## config.mk

```make
export PLATFORM = asap7
export DESIGN_NAME = branch_resolve_unit_flat
export DESIGN_NICKNAME = d
export VERILOG_FILES = /design/src/rtl/branch_pkg.sv /design/src/rtl/branch_resolve_unit_if.sv /design/src/rtl/branch_cond_eval.sv /design/src/rtl/branch_resolve_unit.sv /design/src/flat_wrapper.sv
export SDC_FILE = /design/constraint.sdc
export NUM_CORES = 1
export LEC_CHECK = 0
export ABC_AREA = 1
export BUFFER_PORTS_ARGS = -buffer_cell BUFx2_ASAP7_75t_R
export CORE_MARGIN = 1.2
export CORE_UTILIZATION = 38
export CORNER = TC
export CTS_BUF_LIST = BUFx4_ASAP7_75t_R BUFx8_ASAP7_75t_R
export DETAILED_ROUTE_END_ITERATION = 8
export PLACE_DENSITY_LB_ADDON = 0.2
export SLEW_MARGIN = 20
export SYNTH_ARGS = -nofsm -noshare
export SYNTH_HDL_FRONTEND = slang
export SYNTH_SLANG_ARGS = --single-unit
```

## constraint.sdc

```tcl
# times in ps, capacitances in fF
create_clock -name clk -period 1050 [get_ports clk]
set_input_delay 105 -clock clk [delete_from_list [all_inputs] [get_ports clk]]
set_output_delay 105 -clock clk [all_outputs]
set_load 3 [all_outputs]
```

## src/rtl/branch_pkg.sv

```systemverilog
// Shared encodings for the branch resolve path: branch types, FSM states,
// and the fetch increment.
package branch_pkg;

  typedef enum logic [1:0] {
    BT_NONE = 2'b00,
    BT_BEQ  = 2'b01,
    BT_BNE  = 2'b10,
    BT_BLE  = 2'b11
  } branch_type_t;

  typedef enum logic [1:0] {
    S_IDLE   = 2'b00,
    S_EVAL   = 2'b01,
    S_UPDATE = 2'b10
  } state_t;

  localparam int unsigned PC_STEP = 4;

endpackage

```

## src/rtl/branch_resolve_unit_if.sv

```systemverilog
// Request/response bundle between the control FSM (master) and the
// branch resolve unit (slave).
interface branch_resolve_unit_if
  import branch_pkg::*;
#(
  parameter int WORD_SIZE = 32,
  parameter int CNT_W     = 16
);
  logic                 pc_inc;
  logic                 start;
  branch_type_t         branch_type;
  logic [WORD_SIZE-1:0] reg_a;
  logic [WORD_SIZE-1:0] reg_b;
  logic [WORD_SIZE-1:0] offset;
  logic [WORD_SIZE-1:0] pc;
  logic                 busy;
  logic                 done;
  logic                 taken;
  logic [CNT_W-1:0]     taken_count;

  modport master (
    output pc_inc, start, branch_type, reg_a, reg_b, offset,
    input  pc, busy, done, taken, taken_count
  );

  modport slave (
    input  pc_inc, start, branch_type, reg_a, reg_b, offset,
    output pc, busy, done, taken, taken_count
  );
endinterface

```

## src/rtl/branch_cond_eval.sv

```systemverilog
// Combinational branch condition: (type, a, b) -> cond. BLE is unsigned.
module branch_cond_eval
  import branch_pkg::*;
#(
  parameter int WORD_SIZE = 32
) (
  input  branch_type_t         branch_type,
  input  logic [WORD_SIZE-1:0] a,
  input  logic [WORD_SIZE-1:0] b,
  output logic                 cond
);

  // Select the comparison named by the branch type; BT_NONE never branches.
  always_comb begin
    cond = 1'b0;
    case (branch_type)
      BT_BEQ:  cond = (a == b);
      BT_BNE:  cond = (a != b);
      BT_BLE:  cond = (a <= b);
      default: cond = 1'b0;
    endcase
  end

endmodule

```

## src/rtl/branch_resolve_unit.sv

```systemverilog
// Owns the program counter: PC+4 on fetch, and a three-step
// capture / evaluate / update sequence for conditional branches.
module branch_resolve_unit
  import branch_pkg::*;
#(
  parameter int                   WORD_SIZE = 32,
  parameter logic [WORD_SIZE-1:0] RESET_PC  = '0,
  parameter int                   CNT_W     = 16
) (
  input  logic                  clk,
  input  logic                  reset,
  branch_resolve_unit_if.slave  bus
);

  state_t               state_q, state_d;
  logic [WORD_SIZE-1:0] pc_q;
  logic                 busy_q, done_q, taken_q;
  logic [CNT_W-1:0]     cnt_q;

  logic [WORD_SIZE-1:0] a_p0, b_p0, off_p0;
  branch_type_t         bt_p0;
  logic                 cond_c;
  logic                 cond_p1;
  logic                 accept;

  // A request is only taken in IDLE; start/pc_inc while busy are dropped.
  assign accept = (state_q == S_IDLE) && bus.start;

  branch_cond_eval #(.WORD_SIZE(WORD_SIZE)) u_cond (
    .branch_type (bt_p0),
    .a           (a_p0),
    .b           (b_p0),
    .cond        (cond_c)
  );

  // Next-state logic for the IDLE -> EVAL -> UPDATE -> IDLE sequence.
  always_comb begin
    state_d = state_q;
    case (state_q)
      S_IDLE:   if (bus.start) state_d = S_EVAL;
      S_EVAL:   state_d = S_UPDATE;
      S_UPDATE: state_d = S_IDLE;
      default:  state_d = S_IDLE;
    endcase
  end

  // Stage p0: operands are frozen at the start edge; stage p1: registered condition.
  always_ff @(posedge clk) begin
    if (accept) begin
      a_p0   <= bus.reg_a;
      b_p0   <= bus.reg_b;
      off_p0 <= bus.offset;
      bt_p0  <= bus.branch_type;
    end
    if (state_q == S_EVAL) cond_p1 <= cond_c;
  end

  // Control state, PC and counter; reset discards any request in flight.
  always_ff @(posedge clk) begin
    if (reset) begin
      state_q <= S_IDLE;
      pc_q    <= RESET_PC;
      busy_q  <= 1'b0;
      done_q  <= 1'b0;
      taken_q <= 1'b0;
      cnt_q   <= '0;
    end else begin
      state_q <= state_d;
      done_q  <= 1'b0;
      case (state_q)
        S_IDLE: begin
          if (bus.start)       busy_q <= 1'b1;
          else if (bus.pc_inc) pc_q   <= pc_q + WORD_SIZE'(PC_STEP);
        end
        S_UPDATE: begin
          if (cond_p1) begin
            pc_q  <= pc_q + (off_p0 << 2);
            cnt_q <= cnt_q + CNT_W'(1);
          end
          taken_q <= cond_p1;
          busy_q  <= 1'b0;
          done_q  <= 1'b1;
        end
        default: ;
      endcase
    end
  end

  assign bus.pc          = pc_q;
  assign bus.busy        = busy_q;
  assign bus.done        = done_q;
  assign bus.taken       = taken_q;
  assign bus.taken_count = cnt_q;

endmodule

```

## src/flat_wrapper.sv

```systemverilog
// flat-port wrapper written by rule: the top's interface ports become plain ports
module branch_resolve_unit_flat import branch_pkg::*;
#(
  parameter int                   WORD_SIZE = 32,
  parameter logic [WORD_SIZE-1:0] RESET_PC  = '0,
  parameter int                   CNT_W     = 16
)
  (clk, reset, bus_pc_inc, bus_start, bus_branch_type, bus_reg_a, bus_reg_b, bus_offset, bus_pc, bus_busy, bus_done, bus_taken, bus_taken_count);
  branch_resolve_unit_if #(.WORD_SIZE(WORD_SIZE), .CNT_W(CNT_W)) bus_i ();
  input  logic clk;
  input  logic reset;
  input wire logic [$bits(bus_i.pc_inc)-1:0] bus_pc_inc;
  input wire logic [$bits(bus_i.start)-1:0] bus_start;
  input wire logic [$bits(bus_i.branch_type)-1:0] bus_branch_type;
  input wire logic [$bits(bus_i.reg_a)-1:0] bus_reg_a;
  input wire logic [$bits(bus_i.reg_b)-1:0] bus_reg_b;
  input wire logic [$bits(bus_i.offset)-1:0] bus_offset;
  output wire logic [$bits(bus_i.pc)-1:0] bus_pc;
  output wire logic [$bits(bus_i.busy)-1:0] bus_busy;
  output wire logic [$bits(bus_i.done)-1:0] bus_done;
  output wire logic [$bits(bus_i.taken)-1:0] bus_taken;
  output wire logic [$bits(bus_i.taken_count)-1:0] bus_taken_count;
  assign bus_i.pc_inc = bus_pc_inc;
  assign bus_i.start = bus_start;
  assign bus_i.branch_type = bus_branch_type;
  assign bus_i.reg_a = bus_reg_a;
  assign bus_i.reg_b = bus_reg_b;
  assign bus_i.offset = bus_offset;
  assign bus_pc = bus_i.pc;
  assign bus_busy = bus_i.busy;
  assign bus_done = bus_i.done;
  assign bus_taken = bus_i.taken;
  assign bus_taken_count = bus_i.taken_count;
  branch_resolve_unit #(.WORD_SIZE(WORD_SIZE), .RESET_PC(RESET_PC), .CNT_W(CNT_W)) u_core (.clk(clk), .reset(reset), .bus(bus_i));
endmodule
```

==> results of run 1 <==
-- registers in the layout (all words and copies together) (netlist names) --
name / count
u_core.a_p0: 32
u_core.b_p0: 32
u_core.bus.pc: 30
u_core.off_p0: 30
u_core.bus.taken_count: 16
u_core.bt_p0: 2
u_core.state_q: 2
u_core.bus.busy: 1
u_core.bus.done: 1
u_core.bus.taken: 1
u_core.cond_p1: 1
-- metrics by stage --
| step | instance area (um2) | cells |
|---|---|---|
| 5_1_grt | 159.3 | 1479 |
| 3_5_place_dp | 153.6 | 1445 |
| 3_3_place_gp | 153.3 | 1443 |
| 2_1_floorplan | 141.9 | 1192 |
| 4_1_cts | 158.6 | 1477 |
| 6_report | 159.3 | 1479 |
-- cell families after synthesis --
group / Yosys count
other cells: 1
flops: 148
buf+inv: 220
fa+ha+maj: 8
xor+xnor: 62
compound gates: 358
simple gates: 394
-- final timing paths --
check,slack [ps],cells after the start,endpoint
worst max-delay path,392,8,u_core.bus.pc[23]
worst min register to register,61,1,u_core.bus.taken_count[9]
worst max register to register,392,8,u_core.bus.pc[23]
worst min-delay path,42,2,u_core.a_p0[31]
-- power breakdown --
group	internal, mW	switching [mW]	leakage, nW	total (mW)
Sequential	0.195	0.0214	33.6	0.216
Combinational	0.0608	0.0696	93.9	0.131
Clock	0.0689	0.0722	6.07	0.141
Total	0.324	0.163	134	0.488
-- cells in the final DEF, fill, tap and decap left out, types with 4 or more instances in the layout --
cell	netlist	layout
AND3x1	21	21
BUFx2	35	148
AND2x2	13	13
OA21x2	42	42
INVx2	7	10
DFFHQNx1	148	148
INVx1	169	169
NAND3x1	14	14
NAND2x2	17	17
BUFx8	0	19
BUFx3	1	4
NOR2x1	195	195
MAJx2	7	7
AOI21x1	92	92
INVx6	1	4
NAND2x1	94	94
XOR2x2	52	52
AO21x1	138	138
NOR3x1	10	10
OAI21x1	71	71
AOI22x1	10	10
NOR2x2	12	12
XNOR2x2	7	7
OR2x2	9	9
-- per-layer routing --
metal	routed length (um)	part of all wire	GRT usage	up-vias
M7	0	0	0	-
M6	0	0	0	0
M5	72	0.024	0.01639	0
M4	232	0.078	0.03501	99
M3	1453	0.49	0.1586	321
M2	1206	0.41	0.1668	5090
M1	-	-	-	4058
-- layout make-up --
type / instances / area, um2 / area share
inverters: 177 / 7.917 / 0.04970
clock buffers: 20 / 3.426 / 0.02151
flip-flops and latches: 148 / 43.16 / 0.2709
well taps: 142 / 4.141 / 0.02600
tie cells: 2 / 0.08748 / 0.0005492
multi-input cells: 822 / 86.90 / 0.5455
clock inverters: 12 / 1.589 / 0.009977
repair buffers: 156 / 12.07 / 0.07579
-- worst reg2reg max path, stage delays in order, from the launching register on --
cell and delay [ps]:
DFFHQNx1 114, INVx1 36, NAND2x2 100, NOR2x2 83, AO21x1 89, INVx1 93
BUFx3 76, AOI21x1 38, AOI21x1 14
==> results.yml, run 1 <==
cts:
  clock-sinks: 148
  htreeDepth: 4
  insertion_delay_ps: 82
  numCtsBuffers: 17
  cts_tree: "built"
  post_cts_resized: 0
  cts_setup_buffers: 0
  clk_pin_slew_ps: 20
  hold_buffers: 0
  clk_path_buf_depth: 2
  cts_root_buf: "BUFx4"
worst_setup_path:
  crit_chain: "INVx1 > NAND2x2 > NOR2x2 > AO21x1 > INVx1 > BUFx3 > AOI21x1 > AOI21x1"
  crit_path_top_delay_cell: "DFFHQNx1"
  cp_max_fo: 32
  critPathRequiredTime_ps: 1117
  crit_buf_inv: 3
  critical_path_class: "flip-flop to flip-flop"
  startpoint: "u_core.state_q[1]"
  start_kind: "flip-flop"
  worstSetupEndpointType: "flip-flop"
  r2r_start: "u_core.state_q[1]"
  max_stage_delay_ps: 114
  arrival_ps: 725
  critical-path-top-delay-family: "buffers and inverters"
die:
  dieWidth_um: 21.72
  rows: 71
  start_util: 0.3838
  io-pin-count: 153
  coreArea_um2: 369.6
  die_h_um: 21.72
  die_area_um2: 471.8
global_routing:
  grt_pass1_wl_um: 4689
  grt_pass1_vias: 9206
  grt_overflow_total: 0
  grt_usage: 0.07756
  grt_max_degree: 77
timing:
  rsz0062_at_grt: "no"
  fin_crit_sh: 0.6266
  maxSlewViolCount: 0
  hold_violations: 0
  setup_viol: 0
  clock.fmax_mhz: 1520
  finClkSkew_ps: 5.608
  worst_slack_ps: 392.1
  tns_ps: 0
  slew_headroom: 0.2802
  min_period_ps: 657.9
  timing_worst_slew_pin_value_ps: 230.3
  hold_slack_ps: 41.73
power:
  ir_drop_mv: 0.9996
  finalPower_uw: 487.7
  p_per_area_mw_per_mm2: 3062
  p_leak_nw: 133.6
yosys:
  synthXorXnorAreaFrac: 0.07041
  synth_comb_area_leader: "simple AND/OR/NAND/NOR gates"
  async_flop_share: 0
  synth_simple_gate_area_frac: 0.2697
  syn_area_per_cell_um2: 0.1191
  yosysMostFrequentCell: "NOR2x1"
  synth_compound_area_frac: 0.2646
  synthCells: 1191
  syn_area_um2: 141.8
  yosysSeqAreaShare: 0.3042
  synth.top_cells.by_count: "195 x NOR2x1, 169 x INVx1, 148 x DFFHQNx1"
  ys.flop_type: "DFFHQNx1"
  synth_area_leaders: "DFFHQNx1 30%, NOR2x1 12%, AO21x1 8.5%"
  ys_ff_latch: 148
  synth_top_area_frac: 0.3042
  ys_warn_count: 1
  synth_fa_ha_area_frac: 0.007914
  synth_area_leader_cell: "DFFHQNx1"
  synth_cell_type_count: 38
cells_and_area:
  fin_util: 0.4310
  antenna_cells: 0
  syn_to_final_growth_pct: 12.29
  nNetsFinal: 1427
  drive_gt1_frac: 0.2708
  fillers: 2003
detailed_routing:
  vias: 9568
  viasPerCell: 6.469
  dr.pass1.iters: 4
  routed_wirelength_um: 2964
  drc: 0
  drtIter0Drc: 137
  wl_per_cell_um: 2.004
  ant_nets: 0
place:
  place_ws_ps: 384.9
  port_buffers: 148
  dpl.hpwl_um: 2341
  place_congestion: 0.5317
outcome:
  status: "finished, final reports clean"
min_path:
  min_from: "bus_reg_a[31]"
  hold_class: "input port to flip-flop"
flow_run:
  drv_cap: 0
(Power assumes the default switching activity.)
==> run 2: changes to the inputs <==
Clock period 1050 ps to 660 ps, I/O delays scaled along.
==> run 2 against run 1 <==
  * Global-route usage about the same
  * Die area unchanged
  * Routed wire length is 0.91% higher
  * Design area up 4.3%
  * Count of clock-buffer cells in the layout is the same
  * Final cell count rose by 6.2%
  * Sequential share of layout area shrank 1.1 points
  * Clock power up 59%
  * Sequential power is 59% higher
  * Flip-flop and latch count did not move
  * Via count is 4.5% higher
  * First-iteration DRC count rose by 5.1%
  * Critical endpoint is now u_core.bus.pc[25]
==> results.yml, run 2 (same netlist as run 1, synthesis figures left out) <==
outcome:
  status: "finished, final reports clean"
place:
  place_ws_ps: 184.1
  dp_cells: 1446
  place_congestion: 0.5380
  placed_area_um2: 154.1
  dpl.hpwl_um: 2326
  port_buffers: 148
timing:
  clock.fmax_mhz: 2065
  tns_ps: 0
  setup_viol: 0
  fin_crit_sh: 0.7337
  rsz0062_at_grt: "no"
  min_period_ps: 484.3
  maxSlewViolCount: 0
  slew_headroom: 0.3207
  finClkSkew_ps: 5.229
  hold_slack_ps: 6.865
  timing_worst_slew_pin_value_ps: 217.4
  hold_violations: 0
  worst_slack_ps: 175.7
cells_and_area:
  largestRegisters: "u_core.a_p0 (32), u_core.b_p0 (32)"
  fin_util: 0.4495
  design_area_um2: 166.1
  most-common-layout-cells: "241 x BUFx2, 195 x NOR2x1, 169 x INVx1"
  drive_gt1_frac: 0.3177
  fillers: 1989
  layout_commonest_cell: "BUFx2"
  nNetsFinal: 1519
  antenna_cells: 0
  stdcell_count: 1571
  syn_to_final_growth_pct: 17.10
cts:
  cts_root_buf: "BUFx4"
  numCtsBuffers: 17
  clock-sinks: 148
  cts_tree: "built"
  htreeDepth: 4
  post_cts_resized: 0
  insertion_delay_ps: 82
  clk_pin_slew_ps: 19
  clk_path_buf_depth: 2
worst_setup_path:
  worstSetupEndpointType: "flip-flop"
  cp_max_fo: 36
  critPathRequiredTime_ps: 727
  reg2reg_depth: 9
  start_kind: "flip-flop"
  critical_path_class: "flip-flop to flip-flop"
  arrival_ps: 551
die:
  rows: 71
  coreArea_um2: 369.6
  die_area_um2: 471.8
  start_util: 0.3838
  io-pin-count: 153
  die_h_um: 21.72
  dieWidth_um: 21.72
detailed_routing:
  vias: 10000
  drtIter0Drc: 144
  wl_per_cell_um: 1.904
  viasPerCell: 6.367
  routed_wirelength_um: 2991
  ant_nets: 0
  drc: 0
  dr.pass1.iters: 2
power:
  finalPower_uw: 783.7
  ir_drop_mv: 1.577
  p_per_area_mw_per_mm2: 4718
  p_leak_nw: 140.0
min_path:
  min_path_cells: 2
  hold_class: "input port to flip-flop"
global_routing:
  grt_overflow_total: 0
  grt_pass1_wl_um: 4733
  grt_usage: 0.07786
  grt_max_degree: 180
  grt_pass1_vias: 9572
flow_run:
  drv_cap: 0
==> run 2: worst max-delay path: stages (launching register included) <==
cell and delay (ps):
DFFHQNx1 49, BUFx3 36, INVx1 24, NAND2x2 16
NOR2x2 38, AO21x1 89, INVx1 70, BUFx3 71
AO21x1 42, AOI21x1 13
==> run 2: worst paths after layout <==
path	startpoint	to	slack (ps)
setup / recovery	u_core.state_q[1]	u_core.bus.pc[25]	176
hold / removal	bus_offset[22]	u_core.off_p0[22]	7
setup reg to reg	u_core.state_q[1]	u_core.bus.pc[25]	176
hold reg to reg	u_core.bus.taken_count[9]	u_core.bus.taken_count[9]	59
==> run 2: layout make-up <==
cell class	count	area (um2)	area share
Tap cell	142	4.141	0.02493
Clock buffer	20	3.426	0.02063
Timing Repair Buffer	248	18.71	0.1126
Inverter	177	7.917	0.04766
Tie cell	2	0.08748	0.0005266
Sequential cell	148	43.16	0.2598
Clock inverter	12	1.779	0.01071
Multi-Input combinational cell	822	86.90	0.5231
==> run 2: power breakdown <==
group          internal, mW  total, mW  switching [mW]  leakage (nW)
registers             0.310      0.343          0.0336          33.6
logic                 0.103      0.217           0.113           100
clock network         0.109      0.224           0.114          6.04
==> run 2: what timing repair did <==
item / 4_1_cts / 5_1_grt
hold buffers: 60 / 33
hold endpoints to repair: 60 / 33
setup buffers: 0 / 0
==> run 2: per-layer routing <==
metal  vias to the layer above  wire length, um  share of wire  GRT usage
M1                        4241                -              -          -
M2                        5312             1201           0.40     0.1648
M3                         352             1495           0.50     0.1610
M4                          96              203          0.068    0.02999
M5                           2               90          0.030    0.02236
M6                           0                0              0          0
M7                           -                0              0          0
==> run 3: changes to the inputs <==
Settings changed: ABC_AREA 1 to 0.
Clock period 660 ps to 430 ps, I/O delays scaled along.
==> run 3 against run 2 <==
  * The flow now finishes with violations (setup timing)
  * Routed wire length up 23%
  * Clock power up 51%
  * Clock skew up 1.0 ps
  * Final cell count up 12%
  * Synthesized cell count up 3.0%
  * First-iteration DRC count up 47%
  * Flip-flop and latch count unchanged
  * Critical path type unchanged
==> results.yml, run 3 <==
detailed_routing:
  wl_m4_um: 278
  ant_nets: 0
  dr.pass1.iters: 4
  route.m3.wl_um: 1722
  routed_wirelength_um: 3666
  wl_per_cell_um: 2.076
  viasPerCell: 6.897
  vias: 12180
  wl_m2_um: 1529
  drtIter0Drc: 212
  drc: 0
yosys:
  syn_area_um2: 148.5
  synth_area_leader_cell: "DFFHQNx1"
  syn_area_per_cell_um2: 0.1210
  async_flop_share: 0
  synth_simple_gate_area_frac: 0.2487
  synth_top_area_frac: 0.2906
  ys_ff_latch: 148
  ys.flop_type: "DFFHQNx1"
  synthCells: 1227
  ys_warn_count: 1
  synth.top_cells.by_count: "148 x DFFHQNx1, 131 x AO21x1, 124 x AND2x2, 124 x INVx1, 97 x BUFx2"
  synth_compound_area_frac: 0.2594
  synth_fa_ha_area_frac: 0.02965
  yosysSeqAreaShare: 0.2906
  synthXorXnorAreaFrac: 0.08550
  synth_comb_area_leader: "compound AO/OA/AOI/OAI gates"
  yosysMostFrequentCell: "DFFHQNx1"
  synth_area_leaders: "DFFHQNx1 29%, AO21x1 7.7%, AND2x2 7.3%"
  synth_cell_type_count: 40
global_routing:
  grt_max_degree: 69
  grt_overflow_total: 0
  grt_pass1_vias: 11150
  grt_usage: 0.08977
  grt_pass1_wl_um: 5580
min_path:
  hold_class: "input port to flip-flop"
  min_path_cells: 4
timing:
  maxSlewViolCount: 0
  worst_slack_ps: -11.37
  rsz0062_at_grt: "yes"
  hold_slack_ps: 10.54
  min_period_ps: 441.4
  fin_crit_sh: 1.026
  clock.fmax_mhz: 2266
  finClkSkew_ps: 6.225
  timing_worst_slew_pin_value_ps: 131.2
  slew_headroom: 0.5899
  setup_viol: 7
  hold_violations: 0
cells_and_area:
  antenna_cells: 0
  nNetsFinal: 1712
  drive_gt1_frac: 0.5321
  regArea_um2: 43.17
  multi_input_area_um2: 92.63
  largestRegisters: "u_core.a_p0 (32), u_core.b_p0 (32)"
  stdcell_count: 1766
  fillers: 2015
  fin_util: 0.4904
  most-common-layout-cells: "331 x BUFx2, 147 x DFFHQNx1, 130 x AO21x1"
  syn_to_final_growth_pct: 26.51
  layout_commonest_cell: "BUFx2"
place:
  dpl.hpwl_um: 2664
  place_congestion: 0.5580
  port_buffers: 148
  place_ws_ps: -18.28
  dp_cells: 1532
cts:
  numCtsBuffers: 17
  clk_pin_slew_ps: 20
  clock-sinks: 148
  cts_root_buf: "BUFx4"
  cts_tree: "built"
  clk_path_buf_depth: 2
  insertion_delay_ps: 86
  htreeDepth: 4
worst_setup_path:
  critPathRequiredTime_ps: 508
  reg2reg_slack_ps: -11
  start_kind: "flip-flop"
  critical_path_class: "flip-flop to flip-flop"
  cp_max_fo: 5
  arrival_ps: 520
  worstSetupEndpointType: "flip-flop"
  reg2reg_depth: 12
die:
  die_area_um2: 491.5
  coreArea_um2: 383.2
  die_h_um: 22.17
  io-pin-count: 153
  start_util: 0.3876
  rows: 72
  dieWidth_um: 22.17
outcome:
  status: "finished with violations"
  failed_checks: "setup timing"
power:
  ir_drop_mv: 2.126
  finalPower_mw: 1.158
  p_leak_nw: 187.1
  p_per_area_mw_per_mm2: 6163
flow_run:
  drv_cap: 0
[run 3: layout make-up]
cell class / count / area share
clock buffer: 20 / 0.01746
multi-input combinational: 854 / 0.4929
sequential: 148 / 0.2297
inverter: 125 / 0.02941
clock inverter: 12 / 0.009621
tie: 2 / 0.0004655
timing repair buffer: 461 / 0.1980
tap: 144 / 0.02235
[run 3: what timing repair did]
action / in CTS / in global routing
resized for setup: 10 / 15
hold buffers: 132 / 51
setup buffers: 7 / 11
pin swaps: 19 / 27
gates cloned: 1 / 0
hold endpoints to repair: 99 / 51
endpoints found under the setup margin: 14 / 19
[run 3: routing by layer]
layer | track usage | vias to the layer above | part of all wire
M3 | 0.1707 | 516 | 0.47
M4 | 0.03580 | 110 | 0.076
M6 | 0 | 0 | 0
M7 | 0 | - | 0
M5 | 0.02586 | 0 | 0.037
M2 | 0.2067 | 6611 | 0.42
M1 | - | 4943 | -
[run 3: cells by family (layout without fill, tap and decap cells)]
family	after synthesis	after routing
and+or+nand+nor	411	411
adders and majority gates	33	33
AOI/OAI and AO/OA	331	331
xor gates and xnor gates	79	79
buffers and inverters	224	618
DFF	148	148
other	1	2
[run 3: critical path: stages, from the launching register on]
cell      delay [ps]
DFFHQNx1          66
INVx2             18
AO31x2            29
FAx1              28
AO32x1            43
OA31x2            28
OA211x2           40
OA211x2           36
OA21x2            34
OR4x1             42
AOI21x1           15
XNOR2x2           36
AND2x2            19
[run 3: through the flow]
step                instance area, um2  setup TNS, ps
detailed placement               166.7         -122.0
floorplan                        149.2         -275.3
global route                     187.9         -199.8
global placement                 166.7         -98.12
finish                           187.9         -41.39
CTS                              182.5         -56.12
[run 3: worst paths after layout]
kind                          start                 to
hold / removal         bus_reg_a[4]     u_core.a_p0[4]
hold reg to reg     u_core.bt_p0[1]     u_core.cond_p1
setup / recovery  u_core.state_q[1]  u_core.bus.pc[22]
setup reg to reg  u_core.state_q[1]  u_core.bus.pc[22]
[run 3: report_power, final]
| group | internal (mW) | switching (mW) | leakage [nW] | total, mW |
|---|---|---|---|---|
| combinational | 0.175 | 0.134 | 148 | 0.309 |
| sequential | 0.465 | 0.0450 | 33.5 | 0.510 |
| clock | 0.162 | 0.177 | 5.85 | 0.339 |
| total | 0.802 | 0.356 | 187 | 1.16 |
